<file path="config.mk">
export PLATFORM = asap7
export DESIGN_NAME = lstm_dense_head
export DESIGN_NICKNAME = d
export VERILOG_FILES = /design/src/rtl/lstm_pkg.sv /design/src/rtl/fx_round_sat.sv /design/src/rtl/lstm_dense_head.sv
export SDC_FILE = /design/constraint.sdc
export NUM_CORES = 1
export LEC_CHECK = 0
export BUFFER_PORTS_ARGS = -buffer_cell BUFx2_ASAP7_75t_R
export CAP_MARGIN = 10
export CORE_MARGIN = 2
export CORE_UTILIZATION = 40
export CORNER = BC
export CTS_CLUSTER_DIAMETER = 10
export CTS_CLUSTER_SIZE = 14
export DETAILED_ROUTE_END_ITERATION = 12
export PLACE_DENSITY_LB_ADDON = 0.1
export SYNTH_ARGS = -nofsm -noshare
export SYNTH_HDL_FRONTEND = slang
export SYNTH_SLANG_ARGS = --single-unit
</file>
<file path="constraint.sdc">
# times in ps, capacitances in fF
create_clock -name clk -period 1245 [get_ports clk]
set_input_delay 311.25 -clock clk [delete_from_list [all_inputs] [get_ports clk]]
set_output_delay 311.25 -clock clk [all_outputs]
set_load 1 [all_outputs]
</file>
<file path="src/rtl/lstm_pkg.sv">
// Shared definitions for the LSTM output projection stage.
// Holds the fixed-point format, dot-product length, derived widths,
// the controller state encoding and the signed saturation limits of y.
package lstm_pkg;

  localparam int WL   = 12;                  // word length of h, w, bias, y
  localparam int FL   = 8;                   // fractional bits per operand
  localparam int N    = 16;                  // hidden units per timestep
  localparam int AW   = $clog2(N);           // weight index width
  localparam int ACCW = 2*WL + $clog2(N) + 1; // overflow-free accumulator width

  typedef enum logic [1:0] {
    IDLE = 2'd0,
    ACC  = 2'd1,
    BIAS = 2'd2,
    OUT  = 2'd3
  } state_e;

  localparam logic signed [WL-1:0] Y_MAX = {1'b0, {(WL-1){1'b1}}};
  localparam logic signed [WL-1:0] Y_MIN = {1'b1, {(WL-1){1'b0}}};

  localparam logic [AW-1:0] IDX_LAST = AW'(N-1);

endpackage

</file>
<file path="src/rtl/fx_round_sat.sv">
// Combinational round-half-up and clip from the accumulator format
// (ACCW bits, 2*FL fractional bits) down to a WL-bit word with FL fractional bits.
//   val_i : ACCW-bit signed value to convert
//   y_o   : rounded, saturated WL-bit result
//   sat_o : high when the rounded value did not fit and was clipped
module fx_round_sat
  import lstm_pkg::*;
(
  input  logic [ACCW-1:0] val_i,
  output logic [WL-1:0]   y_o,
  output logic            sat_o
);

  // Half an output LSB expressed in the accumulator scale.
  localparam logic signed [ACCW:0] HALF = {{(ACCW+1-FL){1'b0}}, 1'b1, {(FL-1){1'b0}}};

  logic signed [ACCW:0] r_s;
  logic signed [ACCW:0] q_s;
  logic                 fits_s;

  // One extra bit of headroom so adding HALF can never wrap.
  assign r_s = $signed({val_i[ACCW-1], val_i}) + HALF;
  assign q_s = r_s >>> FL;

  // The value fits when every bit from the y sign position upward is a sign copy.
  assign fits_s = (&q_s[ACCW:WL-1]) | ~(|q_s[ACCW:WL-1]);

  // Select the in-range value or the limit on the side of the sign.
  always_comb begin
    y_o   = q_s[WL-1:0];
    sat_o = 1'b0;
    if (fits_s) begin
      y_o   = q_s[WL-1:0];
      sat_o = 1'b0;
    end else if (q_s[ACCW]) begin
      y_o   = Y_MIN;
      sat_o = 1'b1;
    end else begin
      y_o   = Y_MAX;
      sat_o = 1'b1;
    end
  end

endmodule

</file>
<file path="src/rtl/lstm_dense_head.sv">
// Dense output head after the LSTM cell: y = sum(h[k]*w[k]) + bias, rounded and
// saturated to WL bits, presented on a valid/ready port.
//   clk, rst          : clock, asynchronous active-low reset
//   h_valid/h_in/h_ready : serial hidden-state stream, unit index by arrival order
//   w_we/w_addr/w_data   : weight register file write port (usable any time)
//   bias              : output bias, taken during the BIAS cycle
//   y_valid/y_out/y_ready/sat : result port, sat flags a clipped y_out
//   busy              : controller is away from IDLE
module lstm_dense_head
  import lstm_pkg::*;
(
  input  logic          clk,
  input  logic          rst,
  input  logic          h_valid,
  input  logic [WL-1:0] h_in,
  output logic          h_ready,
  input  logic          w_we,
  input  logic [AW-1:0] w_addr,
  input  logic [WL-1:0] w_data,
  input  logic [WL-1:0] bias,
  output logic          y_valid,
  output logic [WL-1:0] y_out,
  input  logic          y_ready,
  output logic          sat,
  output logic          busy
);

  state_e                   state_q, state_d;
  logic [AW-1:0]            idx_q, idx_d;
  logic signed [ACCW-1:0]   acc_q, acc_d;
  logic [WL-1:0]            y_q, y_d;
  logic                     sat_q, sat_d;
  logic                     yv_q, yv_d;
  logic                     h_ready_q, h_ready_d;
  logic                     busy_q, busy_d;
  logic signed [WL-1:0]     w_q [N];

  logic                     accept_s;
  logic signed [2*WL-1:0]   h_ext_s, w_ext_s, prod_s;
  logic signed [ACCW-1:0]   prod_ext_s, bias_ext_s, rnd_in_s;
  logic [WL-1:0]            rnd_y_s;
  logic                     rnd_sat_s;

  assign accept_s = h_valid & h_ready_q;

  // Full-precision product; the weight is read before any same-cycle write lands.
  assign h_ext_s    = {{WL{h_in[WL-1]}}, h_in};
  assign w_ext_s    = {{WL{w_q[idx_q][WL-1]}}, w_q[idx_q]};
  assign prod_s     = h_ext_s * w_ext_s;
  assign prod_ext_s = {{(ACCW-2*WL){prod_s[2*WL-1]}}, prod_s};

  // Bias aligned to the product scale (2*FL fractional bits).
  assign bias_ext_s = {{(ACCW-WL-FL){bias[WL-1]}}, bias, {FL{1'b0}}};
  assign rnd_in_s   = acc_q + bias_ext_s;

  fx_round_sat u_round_sat (
    .val_i (rnd_in_s),
    .y_o   (rnd_y_s),
    .sat_o (rnd_sat_s)
  );

  // Controller next-state and datapath next values.
  always_comb begin
    state_d = state_q;
    idx_d   = idx_q;
    acc_d   = acc_q;
    y_d     = y_q;
    sat_d   = sat_q;
    yv_d    = yv_q;
    case (state_q)
      IDLE, ACC: begin
        if (accept_s) begin
          // A vector starts from a clean sum regardless of leftover contents.
          acc_d = (state_q == IDLE) ? prod_ext_s : (acc_q + prod_ext_s);
          if (idx_q == IDX_LAST) begin
            idx_d   = {AW{1'b0}};
            state_d = BIAS;
          end else begin
            idx_d   = idx_q + AW'(1'b1);
            state_d = ACC;
          end
        end else begin
          state_d = state_q;
        end
      end
      BIAS: begin
        y_d     = rnd_y_s;
        sat_d   = rnd_sat_s;
        yv_d    = 1'b1;
        state_d = OUT;
      end
      OUT: begin
        if (yv_q && y_ready) begin
          yv_d    = 1'b0;
          acc_d   = {ACCW{1'b0}};
          state_d = IDLE;
        end else begin
          state_d = OUT;
        end
      end
      default: begin
        state_d = IDLE;
        idx_d   = {AW{1'b0}};
        acc_d   = {ACCW{1'b0}};
        yv_d    = 1'b0;
      end
    endcase
    h_ready_d = (state_d == IDLE) || (state_d == ACC);
    busy_d    = (state_d != IDLE);
  end

  // Controller state and registered outputs.
  always_ff @(posedge clk or negedge rst) begin
    if (!rst) begin
      state_q   <= IDLE;
      idx_q     <= {AW{1'b0}};
      acc_q     <= {ACCW{1'b0}};
      y_q       <= {WL{1'b0}};
      sat_q     <= 1'b0;
      yv_q      <= 1'b0;
      h_ready_q <= 1'b1;
      busy_q    <= 1'b0;
    end else begin
      state_q   <= state_d;
      idx_q     <= idx_d;
      acc_q     <= acc_d;
      y_q       <= y_d;
      sat_q     <= sat_d;
      yv_q      <= yv_d;
      h_ready_q <= h_ready_d;
      busy_q    <= busy_d;
    end
  end

  // Weight register file.
  always_ff @(posedge clk or negedge rst) begin
    if (!rst) begin
      for (int k = 0; k < N; k++) begin
        w_q[k] <= {WL{1'b0}};
      end
    end else if (w_we) begin
      w_q[w_addr] <= w_data;
    end
  end

  assign h_ready = h_ready_q;
  assign y_valid = yv_q;
  assign y_out   = y_q;
  assign sat     = sat_q;
  assign busy    = busy_q;

endmodule

</file>
==> qor.yml, run 1 <==
route:
  vias: 21600
  viasPerCell: 7.56
  drc: 0
  postRouteAntennaNets: 0
  drt_first_pass_iters: 4
  wirelength_um: 7440
  drtIter0Drc: 474
  post_drt_wl_per_cell_um: 2.61
worst_hold_path:
  worstHoldPathCells: 1
  hold_class: "register to register"
  hold_end: "w_q[65]"
  hold_start: "w_q[65]"
run_status:
  outcome: "finished, final reports clean"
logic_synthesis:
  synth_area_um2: 308
  synth_compound_area_frac: 0.205
  seq_area_frac_synth: 0.299
  synth_cells: 2410
  yosys.area_share.simple: 0.224
  synth.ff_latch_count: 243
  yosysUniqueCellTypes: 47
  syn_avg_cell_area_um2: 0.128
  synth_comb_area_leader: "simple AND/OR/NAND/NOR gates"
  synth_xor_area_frac: 0.0834
  ys_warn_count: 1
  async_reset_ff_frac: 1.00
  synthAdderAreaFrac: 0.102
  synth_ff_type: "DFFASRHQNx1"
flow_run:
  cap_violations: 0
global_routing:
  grt_max_degree: 109
  track_usage: 0.0874
  grt_pass1_wl_um: 11300
  grt_pass1_vias: 19900
  overflow: 0
sta:
  rsz0062_at_grt: "no"
  tightest_slew_ps: 317
  max_slew_margin: 0.0103
  finalClockSkew_ps: 10.6
  timing.setup.tns_ps: 0
  fmax_mhz: 877
  fin_crit_sh: 0.916
  maxSlewViolCount: 0
  setup_viol: 0
  hold_viol_final: 0
  period_minus_slack_ps: 1140
worst_setup_path:
  required_ps: 1302
  cpPeakStageDelay_ps: 54
  slowest_stage: "FAx1"
  cp_max_fo: 75
  cp_top_family: "adder cells"
  crit_buf_inv: 6
  path_class: "register to register"
  cp_common_cell: "MAJx2"
  rrSetupSlack_ps: 105
  r2r-start: "idx_q[1]"
  reg2reg_depth: 41
  reg2reg_to: "acc_q[27]"
  critPathLaunchType: "register"
  crit_path_end_kind: "register"
  arrival_ps: 1197
layout:
  fin_nets: 2759
  diodes: 0
  fillers: 4041
  drive_gt1_frac: 0.291
  syn_to_final_growth_pct: 6.47
clocking:
  clockBufferDepth: 3
  numCtsBuffers: 22
  cts_setup_buffers: 0
  cts-root-buf: "BUFx8"
  htreeDepth: 1
  cts-resized-gates: 0
  cts_num_sinks: 243
  path_clk_slew_ps: 10
  hold_buffers: 0
  clock_latency_ps: 75
  cts_tree: "built"
floorplan:
  fp.coreArea_um2: 761
  initial_utilization: 0.404
  dieArea_um2: 1010
  die_h_um: 31.7
  die_w_um: 31.7
  pin_count: 61
  placement_rows: 102
place:
  port_buffers: 60
  dpl.hpwl_um: 5070
  routabilityCongestion: 0.556
-- cell usage in the layout (no fill, tap or decap), types with 4 or more instances in the layout --
cell type	Yosys	final
AND2x2	139	139
AND3x1	98	98
AND4x1	27	27
AND5x1	5	5
AO21x1	208	208
AO221x1	22	22
AO32x1	12	12
AOI211x1	7	7
AOI21x1	25	25
AOI221x1	4	4
BUFx16f	0	20
BUFx2	140	61
BUFx3	14	10
DFFASRHQNx1	243	243
FAx1	124	124
INVx1	329	329
MAJx2	46	46
NAND2x1	228	228
NAND3x1	7	7
NOR2x1	137	137
NOR3x1	4	4
OA211x2	115	115
OA21x2	128	128
OA22x2	6	6
OA31x2	7	7
OA33x2	4	4
OAI21x1	29	29
OAI22x1	5	5
OR2x2	34	34
OR3x1	69	69
OR4x1	11	11
TIEHIx1	1	243
XNOR2x2	101	101
XOR2x2	58	58
-- cells in the mapped netlist (2+ instances only) --
master       number  share of area
AO21x1          208          0.059
AO32x1           12         0.0045
OAI21x1          29          0.011
AO211x2           3         0.0023
MAJx2            46          0.020
XOR2x2           58          0.030
BUFx4f            2        0.00076
AOI221x1          4         0.0027
AND2x2          139          0.040
OAI22x1           5         0.0024
AND5x1            5         0.0019
NAND2x1         228          0.065
AND3x4            2         0.0013
INVx2             2        0.00038
XNOR2x2         101          0.053
FAx1            124          0.082
AND4x1           27         0.0090
NOR3x1            4         0.0021
AO221x1          22          0.010
OA22x2            6         0.0028
OA33x2            4         0.0019
OA21x2          128          0.042
AO21x2            2        0.00066
BUFx3            14         0.0040
OA211x2         115          0.044
AOI211x1          7         0.0040
NOR2x1          137          0.039
OR3x1            69          0.020
AND3x1           98          0.028
INVx1           329          0.047
OR4x1            11         0.0036
OA31x2            7         0.0050
BUFx2           140          0.033
OR2x2            34         0.0097
BUFx6f            4         0.0019
NAND3x1           7         0.0036
DFFASRHQNx1     243           0.30
AOI21x1          25         0.0095
-- metal layers --
layer / wire length [um] / global-route usage / vias up / part of all wire
M1: - / - / 7750 / -
M2: 2810 / 0.195 / 12800 / 0.38
M3: 4060 / 0.199 / 919 / 0.55
M4: 408 / 0.0121 / 98 / 0.055
M5: 158 / 0.0128 / 0 / 0.021
M6: 0 / 0 / 0 / 0
M7: 0 / 0 / - / 0
-- state kept, by name, summed over array words and instances, names as in the netlist --
name	flops
acc_q	29
busy	1
h_ready	1
idx_q	4
sat	1
state_q	2
w_q	192
y_out	12
y_valid	1
-- how the worst max path moves through the flow --
stage,start,endpoint,slack [ps],cells past startpoint
6_report,idx_q[1],acc_q[27],105,41
5_1_grt,idx_q[1],acc_q[27],55,38
4_1_cts,idx_q[1],acc_q[27],144,38
3_5_place_dp,h_in[0],acc_q[27],72,35
3_3_place_gp,h_in[0],acc_q[27],87,35
2_1_floorplan,h_in[0],acc_q[27],120,36
-- cell families after synthesis --
kind of cell / after synthesis
compound gates: 581
xor+xnor: 160
fa+ha+maj: 170
buf+inv: 491
flops: 243
other cells: 1
simple gates: 764
-- layout make-up --
| class | instances | area (um^2) | share of cell area |
|---|---|---|---|
| clock inverters | 4 | 1.28 | 0.00392 |
| flip-flops and latches | 243 | 92.1 | 0.281 |
| clock buffers | 24 | 6.77 | 0.0206 |
| well taps | 256 | 7.46 | 0.0228 |
| repair buffers | 74 | 6.05 | 0.0185 |
| multi-input cells | 1675 | 189 | 0.576 |
| inverters | 331 | 14.5 | 0.0443 |
| tie cells | 243 | 10.6 | 0.0324 |
-- through the flow --
stage          hold WS [ps]  std cells  area [um^2]   util  worst slack (ps)
2_1_floorplan          38.2       2652          318      -               120
3_3_place_gp           39.6       2821          319  0.419              87.3
3_5_place_dp           40.2       2821          319  0.419              72.4
4_1_cts                40.4       2849          327  0.430               144
5_1_grt                41.4       2850          328  0.430              54.5
6_report               40.3       2850          328  0.430               105
Power of run 1 is left out: the tool's default activity adds up to more than one toggle a clock period on the data nets, which glitch-free logic cannot reach.
==> run 2: changes to the inputs <==
--- a/config.mk
+++ b/config.mk
@@ -5,13 +5,14 @@
 export SDC_FILE = /design/constraint.sdc
 export NUM_CORES = 1
 export LEC_CHECK = 0
+export ABC_AREA = 1
 export BUFFER_PORTS_ARGS = -buffer_cell BUFx2_ASAP7_75t_R
 export CAP_MARGIN = 10
 export CORE_MARGIN = 2
-export CORE_UTILIZATION = 40
+export CORE_UTILIZATION = 35
 export CORNER = BC
 export CTS_CLUSTER_DIAMETER = 10
-export CTS_CLUSTER_SIZE = 14
+export CTS_CLUSTER_SIZE = 20
 export DETAILED_ROUTE_END_ITERATION = 12
 export PLACE_DENSITY_LB_ADDON = 0.1
 export SYNTH_ARGS = -nofsm -noshare
==> run 2 against run 1 <==
Clock-buffer cell count grew 3. Critical endpoint is now acc_q[28]. Critical path type unchanged. Non-clock buffer count shrank 3. Flip-flop and latch count is the same. Maximum frequency grew 3.8%.
==> qor.yml, run 2 <==
run_status:
  outcome: "finished, final reports clean"  # unchanged
route:
  vias: 21500  # was 21600
  viasPerCell: 7.01  # was 7.56
  top_layer: "M5"  # unchanged
  postRouteAntennaNets: 0  # unchanged
  dr_wl_m4_um: 378  # was 408 um
  post_drt_wl_per_cell_um: 2.49  # was 2.61 um
  drtIter0Drc: 422  # was 474
  drc: 0  # unchanged
  drt_first_pass_iters: 4  # unchanged
  dr_wl_m3_um: 4180  # was 4060 um
  wl_m2_um: 2960  # was 2810 um
  wirelength_um: 7660  # was 7440 um
logic_synthesis:
  synth_top_area_share: 0.291  # was 0.299
  synth_ff_type: "DFFASRHQNx1"  # unchanged
  yosysTopAreaCell: "DFFASRHQNx1"  # unchanged
  seq_area_frac_synth: 0.291  # was 0.299
  async_reset_ff_frac: 1.00  # unchanged
  ys_warn_count: 1  # unchanged
  synth_common_cells: "INVx1, NAND2x1, NOR2x1"  # was INVx1, DFFASRHQNx1, NAND2x1
  yosysMostFrequentCell: "INVx1"  # unchanged
  synth_area_um2: 316  # was 308 um^2
  ys_top_cells_by_area: "DFFASRHQNx1, FAx1, NAND2x1"  # unchanged
  yosysUniqueCellTypes: 39  # was 47
  syn_avg_cell_area_um2: 0.123  # was 0.128 um^2
  synth.ff_latch_count: 243  # unchanged
  synth_cells: 2563  # was 2410
worst_setup_path:
  reg2reg_depth: 42  # was 41
  arrival_ps: 1154  # was 1197 ps
  path_class: "register to register"  # unchanged
  cpPeakStageDelay_ps: 73  # was 54 ps
  crit_path_end_kind: "register"  # unchanged
  critPathLaunchType: "register"  # unchanged
  rrSetupSlack_ps: 147  # was 105 ps
  reg2reg_to: "acc_q[28]"  # was acc_q[27]
  r2r-start: "idx_q[1]"  # unchanged
  slowest_stage: "FAx1"  # unchanged
  cp_max_fo: 54  # was 75
  required_ps: 1301  # was 1302 ps
  cp_common_cell: "NAND2x1"  # was MAJx2
floorplan:
  dieArea_um2: 1160  # was 1010 um^2
  pin_count: 61  # unchanged
  die_h_um: 34.1  # was 31.7 um
  initial_utilization: 0.355  # was 0.404
  fp.coreArea_um2: 890  # was 761 um^2
  die_w_um: 34.1  # was 31.7 um
  placement_rows: 110  # was 102
layout:
  mostFrequentLayoutCells: "INVx1, NAND2x1, NOR2x1"  # was INVx1, DFFASRHQNx1, TIEHIx1
  drive_gt1_frac: 0.226  # was 0.291
  final_cells: 3069  # was 2850
  syn_to_final_growth_pct: 8.20  # was 6.47%
  regMostFlops: "w_q"  # unchanged
  final_common_cell: "INVx1"  # unchanged
  fin_nets: 2945  # was 2759
  largest_register_ffs: 192  # unchanged
  diodes: 0  # unchanged
place:
  dpl.cell_count: 3026  # was 2821
  routabilityCongestion: 0.572  # was 0.556
  port_buffers: 60  # unchanged
  dpl.hpwl_um: 5440  # was 5070 um
worst_hold_path:
  worstHoldPathCells: 1  # unchanged
  hold_start: "acc_q[2]"  # was w_q[65]
  hold_class: "register to register"  # unchanged
  hold_end: "acc_q[2]"  # was w_q[65]
sta:
  timing.setup.tns_ps: 0  # unchanged
  hold_viol_final: 0  # unchanged
  max_slew_margin: 0.306  # was 0.0103
  fin_crit_sh: 0.882  # was 0.916
  finalClockSkew_ps: 12.8  # was 10.6 ps
  period_minus_slack_ps: 1098  # was 1140 ps
  setup_viol: 0  # unchanged
  fmax_mhz: 910  # was 877 MHz
  maxSlewViolCount: 0  # unchanged
  rsz0062_at_grt: "no"  # unchanged
  tightest_slew_ps: 222  # was 317 ps
clocking:
  htreeDepth: 1  # unchanged
  cts_num_sinks: 243  # unchanged
  numCtsBuffers: 24  # was 22
  clockBufferDepth: 3  # unchanged
  cts_setup_buffers: 0  # unchanged
  path_clk_slew_ps: 13  # was 10 ps
  cts_tree: "built"  # unchanged
  clock_latency_ps: 79  # was 75 ps
  cts-resized-gates: 0  # unchanged
  hold_buffers: 0  # unchanged
  cts-root-buf: "BUFx8"  # unchanged
global_routing:
  track_usage: 0.0792  # was 0.0874
  grt_pass1_vias: 20400  # was 19900
  grt_max_degree: 114  # was 109
  grt_pass1_wl_um: 11700  # was 11300 um
  overflow: 0  # unchanged
flow_run:
  cap_violations: 0  # unchanged
==> run 2: how the worst max path moves through the flow <==
| stage | start | endpoint | slack [ps] |
|---|---|---|---|
| after floorplan | h_in[5] | acc_q[28] | 213 |
| after global placement | h_in[1] | acc_q[28] | 141 |
| after detailed placement | h_in[1] | acc_q[28] | 127 |
| after CTS | idx_q[1] | acc_q[28] | 155 |
| after global routing | idx_q[1] | acc_q[28] | 112 |
| final | idx_q[1] | acc_q[28] | 147 |
==> run 2: area by class of cell <==
cell class	count	area [um^2]
Sequential cell	243	92.1
Timing Repair Buffer	71	5.50
Inverter	453	20.1
Clock inverter	16	4.14
Tap cell	276	8.05
Tie cell	243	10.6
Fill cell	4584	548
Clock buffer	27	7.84
Multi-Input combinational cell	1740	194
==> run 2: per-layer routing <==
layer	GRT usage	vias to the layer above
M1	-	7946
M2	0.178	12700
M3	0.182	778
M4	0.0101	109
M5	0.00936	0
M6	0	0
M7	0	-
==> run 2: worst max-delay path: cells and delay by family, from the launching register on <==
kind                       cells  cell delay, ps
AOI/OAI and AO/OA             16             288
and+or+nand+nor               13             247
adders and majority gates      4             210
buffers and inverters          7             164
xor gates and xnor gates       2              63
DFF                            1              54
==> run 2: cells by family after synthesis <==
family	after synthesis	synth area share
flops	243	0.291
xor+xnor	142	0.0720
simple gates	777	0.223
fa+ha+maj	137	0.0854
buf+inv	579	0.0957
compound gates	684	0.233
other cells	1	0.000138
==> run 2: per-stage QoR <==
step / utilization / setup slack, ps / area, um^2 / hold WS [ps]
final: 0.384 / 147 / 342 / 39.8
after global routing: 0.384 / 112 / 342 / 40.7
after CTS: 0.384 / 155 / 342 / 40.0
after detailed placement: 0.371 / 127 / 330 / 39.5
after global placement: 0.371 / 141 / 330 / 38.7
after floorplan: - / 213 / 327 / 37.9
Power of run 2 is left out for the same reason.
==> run 3: changes to the inputs <==
--- a/config.mk
+++ b/config.mk
@@ -8,6 +8,7 @@
 export ABC_AREA = 1
 export BUFFER_PORTS_ARGS = -buffer_cell BUFx2_ASAP7_75t_R
 export CAP_MARGIN = 10
+export CORE_ASPECT_RATIO = 1.5
 export CORE_MARGIN = 2
 export CORE_UTILIZATION = 35
 export CORNER = BC
==> run 3 against run 2 <==
Global-route usage rose by 0.27 points. Non-clock buffer count did not move. Cell area fell by 1.2%. Die area rose by 0.43%. Largest cell class unchanged. Highest routed layer unchanged.
==> qor.yml, run 3 (same netlist as run 2, synthesis figures left out) <==
global_routing:
  track_usage: 0.0818  # was 0.0792
  grt_pass1_wl_um: 12000  # was 11700 um
  gr-usage-m4: 0.00944  # was 0.0101
  grtUsagem2: 0.160  # was 0.178
  grt_util_m3: 0.205  # was 0.182
  busiest_layer: "M3"  # unchanged
  grt_pass1_vias: 20500  # was 20400
  grt_max_degree: 110  # was 114
  overflow: 0  # unchanged
layout:
  drive_gt1_frac: 0.222  # was 0.226
  syn_to_final_growth_pct: 6.89  # was 8.20%
  largest_register_ffs: 192  # unchanged
  fin_nets: 2940  # was 2945
  final_common_cell: "INVx1"  # unchanged
  diodes: 0  # unchanged
  mostFrequentLayoutCells: "INVx1, NAND2x1, NOR2x1"  # unchanged
  fillers: 4573  # was 4584
  regMostFlops: "w_q"  # unchanged
  final_cells: 3048  # was 3069
worst_setup_path:
  path_class: "register to register"  # unchanged
  arrival_ps: 1122  # was 1154 ps
  cp_max_fo: 37  # was 54
  cpPeakStageDelay_ps: 78  # was 73 ps
  crit_path_end_kind: "register"  # unchanged
  required_ps: 1298  # was 1301 ps
  critPathLaunchType: "register"  # unchanged
  slowest_stage: "NOR2x2"  # was FAx1
  cp_common_cell: "NAND2x1"  # unchanged
sta:
  max_slew_margin: 0.0863  # was 0.306
  rsz0062_at_grt: "no"  # unchanged
  fmax_mhz: 935  # was 910 MHz
  timing.setup.tns_ps: 0  # unchanged
  fin_crit_sh: 0.859  # was 0.882
  fin_ws_ps: 176  # was 147 ps
  hold_viol_final: 0  # unchanged
  tightest_slew_ps: 292  # was 222 ps
  finalClockSkew_ps: 9.99  # was 12.8 ps
  maxSlewViolCount: 0  # unchanged
  setup_viol: 0  # unchanged
  period_minus_slack_ps: 1069  # was 1098 ps
clocking:
  path_clk_slew_ps: 13  # about the same
  cts_setup_buffers: 0  # unchanged
  hold_buffers: 0  # unchanged
  numCtsBuffers: 19  # was 24
  htreeDepth: 1  # unchanged
  cts_tree: "built"  # unchanged
  clock_latency_ps: 74  # was 79 ps
  cts-resized-gates: 0  # unchanged
  cts_num_sinks: 243  # unchanged
  clockBufferDepth: 3  # unchanged
  cts-root-buf: "BUFx8"  # unchanged
floorplan:
  pin_count: 61  # unchanged
  die_w_um: 28.5  # was 34.1 um
  initial_utilization: 0.355  # about the same
  placement_rows: 135  # was 110
  dieArea_um2: 1160  # about the same
  die_h_um: 40.8  # was 34.1 um
  fp.coreArea_um2: 892  # was 890 um^2
route:
  post_drt_wl_per_cell_um: 2.62  # was 2.49 um
  vias: 21400  # was 21500
  drc: 0  # unchanged
  wirelength_um: 7980  # was 7660 um
  drt_first_pass_iters: 4  # unchanged
  viasPerCell: 7.02  # was 7.01
  drtIter0Drc: 393  # was 422
  postRouteAntennaNets: 0  # unchanged
place:
  port_buffers: 60  # unchanged
  routabilityCongestion: 0.583  # was 0.572
  dpl.hpwl_um: 5870  # was 5440 um
  dpl.cell_count: 3020  # was 3026
  place_ws_ps: 122  # was 127 ps
flow_run:
  cap_violations: 0  # unchanged
worst_hold_path:
  hold_class: "register to register"  # unchanged
run_status:
  outcome: "finished, final reports clean"  # unchanged
[run 3: cell types whose count changed in the layout (fill, tap and decap cells not counted), sizes merged]
cell,delta
CKINVDC,-5
INV,-3
BUF,-7
[run 3: worst paths after layout]
check / from / depth (start not counted) / slack (ps) / end
max in group asynchronous: rst / 2 / 796 / w_q[44]
min: acc_q[2] / 1 / 40 / acc_q[2]
max: idx_q[1] / 42 / 176 / acc_q[28]
min reg2reg: acc_q[2] / 1 / 40 / acc_q[2]
min in group asynchronous: rst / 1 / 248 / acc_q[21]
max reg2reg: idx_q[1] / 42 / 176 / acc_q[28]
[run 3: area by class of cell]
| class | count | area (um^2) | share of cell area |
|---|---|---|---|
| clock inverters | 8 | 2.11 | 0.00625 |
| tie cells | 243 | 10.6 | 0.0314 |
| multi-input cells | 1740 | 194 | 0.573 |
| clock buffers | 20 | 5.89 | 0.0174 |
| repair buffers | 71 | 5.50 | 0.0163 |
| well taps | 270 | 7.87 | 0.0233 |
| inverters | 453 | 20.1 | 0.0594 |
| flip-flops and latches | 243 | 92.1 | 0.273 |
[run 3: critical path, delay by kind of cell, from the launching register on]
| family | cells | cell delay (ps) |
|---|---|---|
| AOI/OAI and AO/OA | 16 | 273 |
| DFF | 1 | 72 |
| adders and majority gates | 4 | 209 |
| and+or+nand+nor | 15 | 325 |
| buffers and inverters | 5 | 79 |
| xor gates and xnor gates | 2 | 62 |
[run 3: per-layer routing]
metal  wire [um]  share of wire
M6             0              0
M7             0              0
M5           176          0.022
M2          2710           0.34
M3          4740           0.59
M4           361          0.045
[run 3: per-stage QoR]
step / area (um^2) / hold slack [ps] / utilization
after CTS: 338 / 39.6 / 0.379
after global routing: 338 / 41.0 / 0.379
after detailed placement: 330 / 39.4 / 0.370
final: 338 / 40.4 / 0.379
after floorplan: 327 / 37.9 / -
after global placement: 330 / 38.7 / 0.370
Power of run 3 is left out for the same reason.
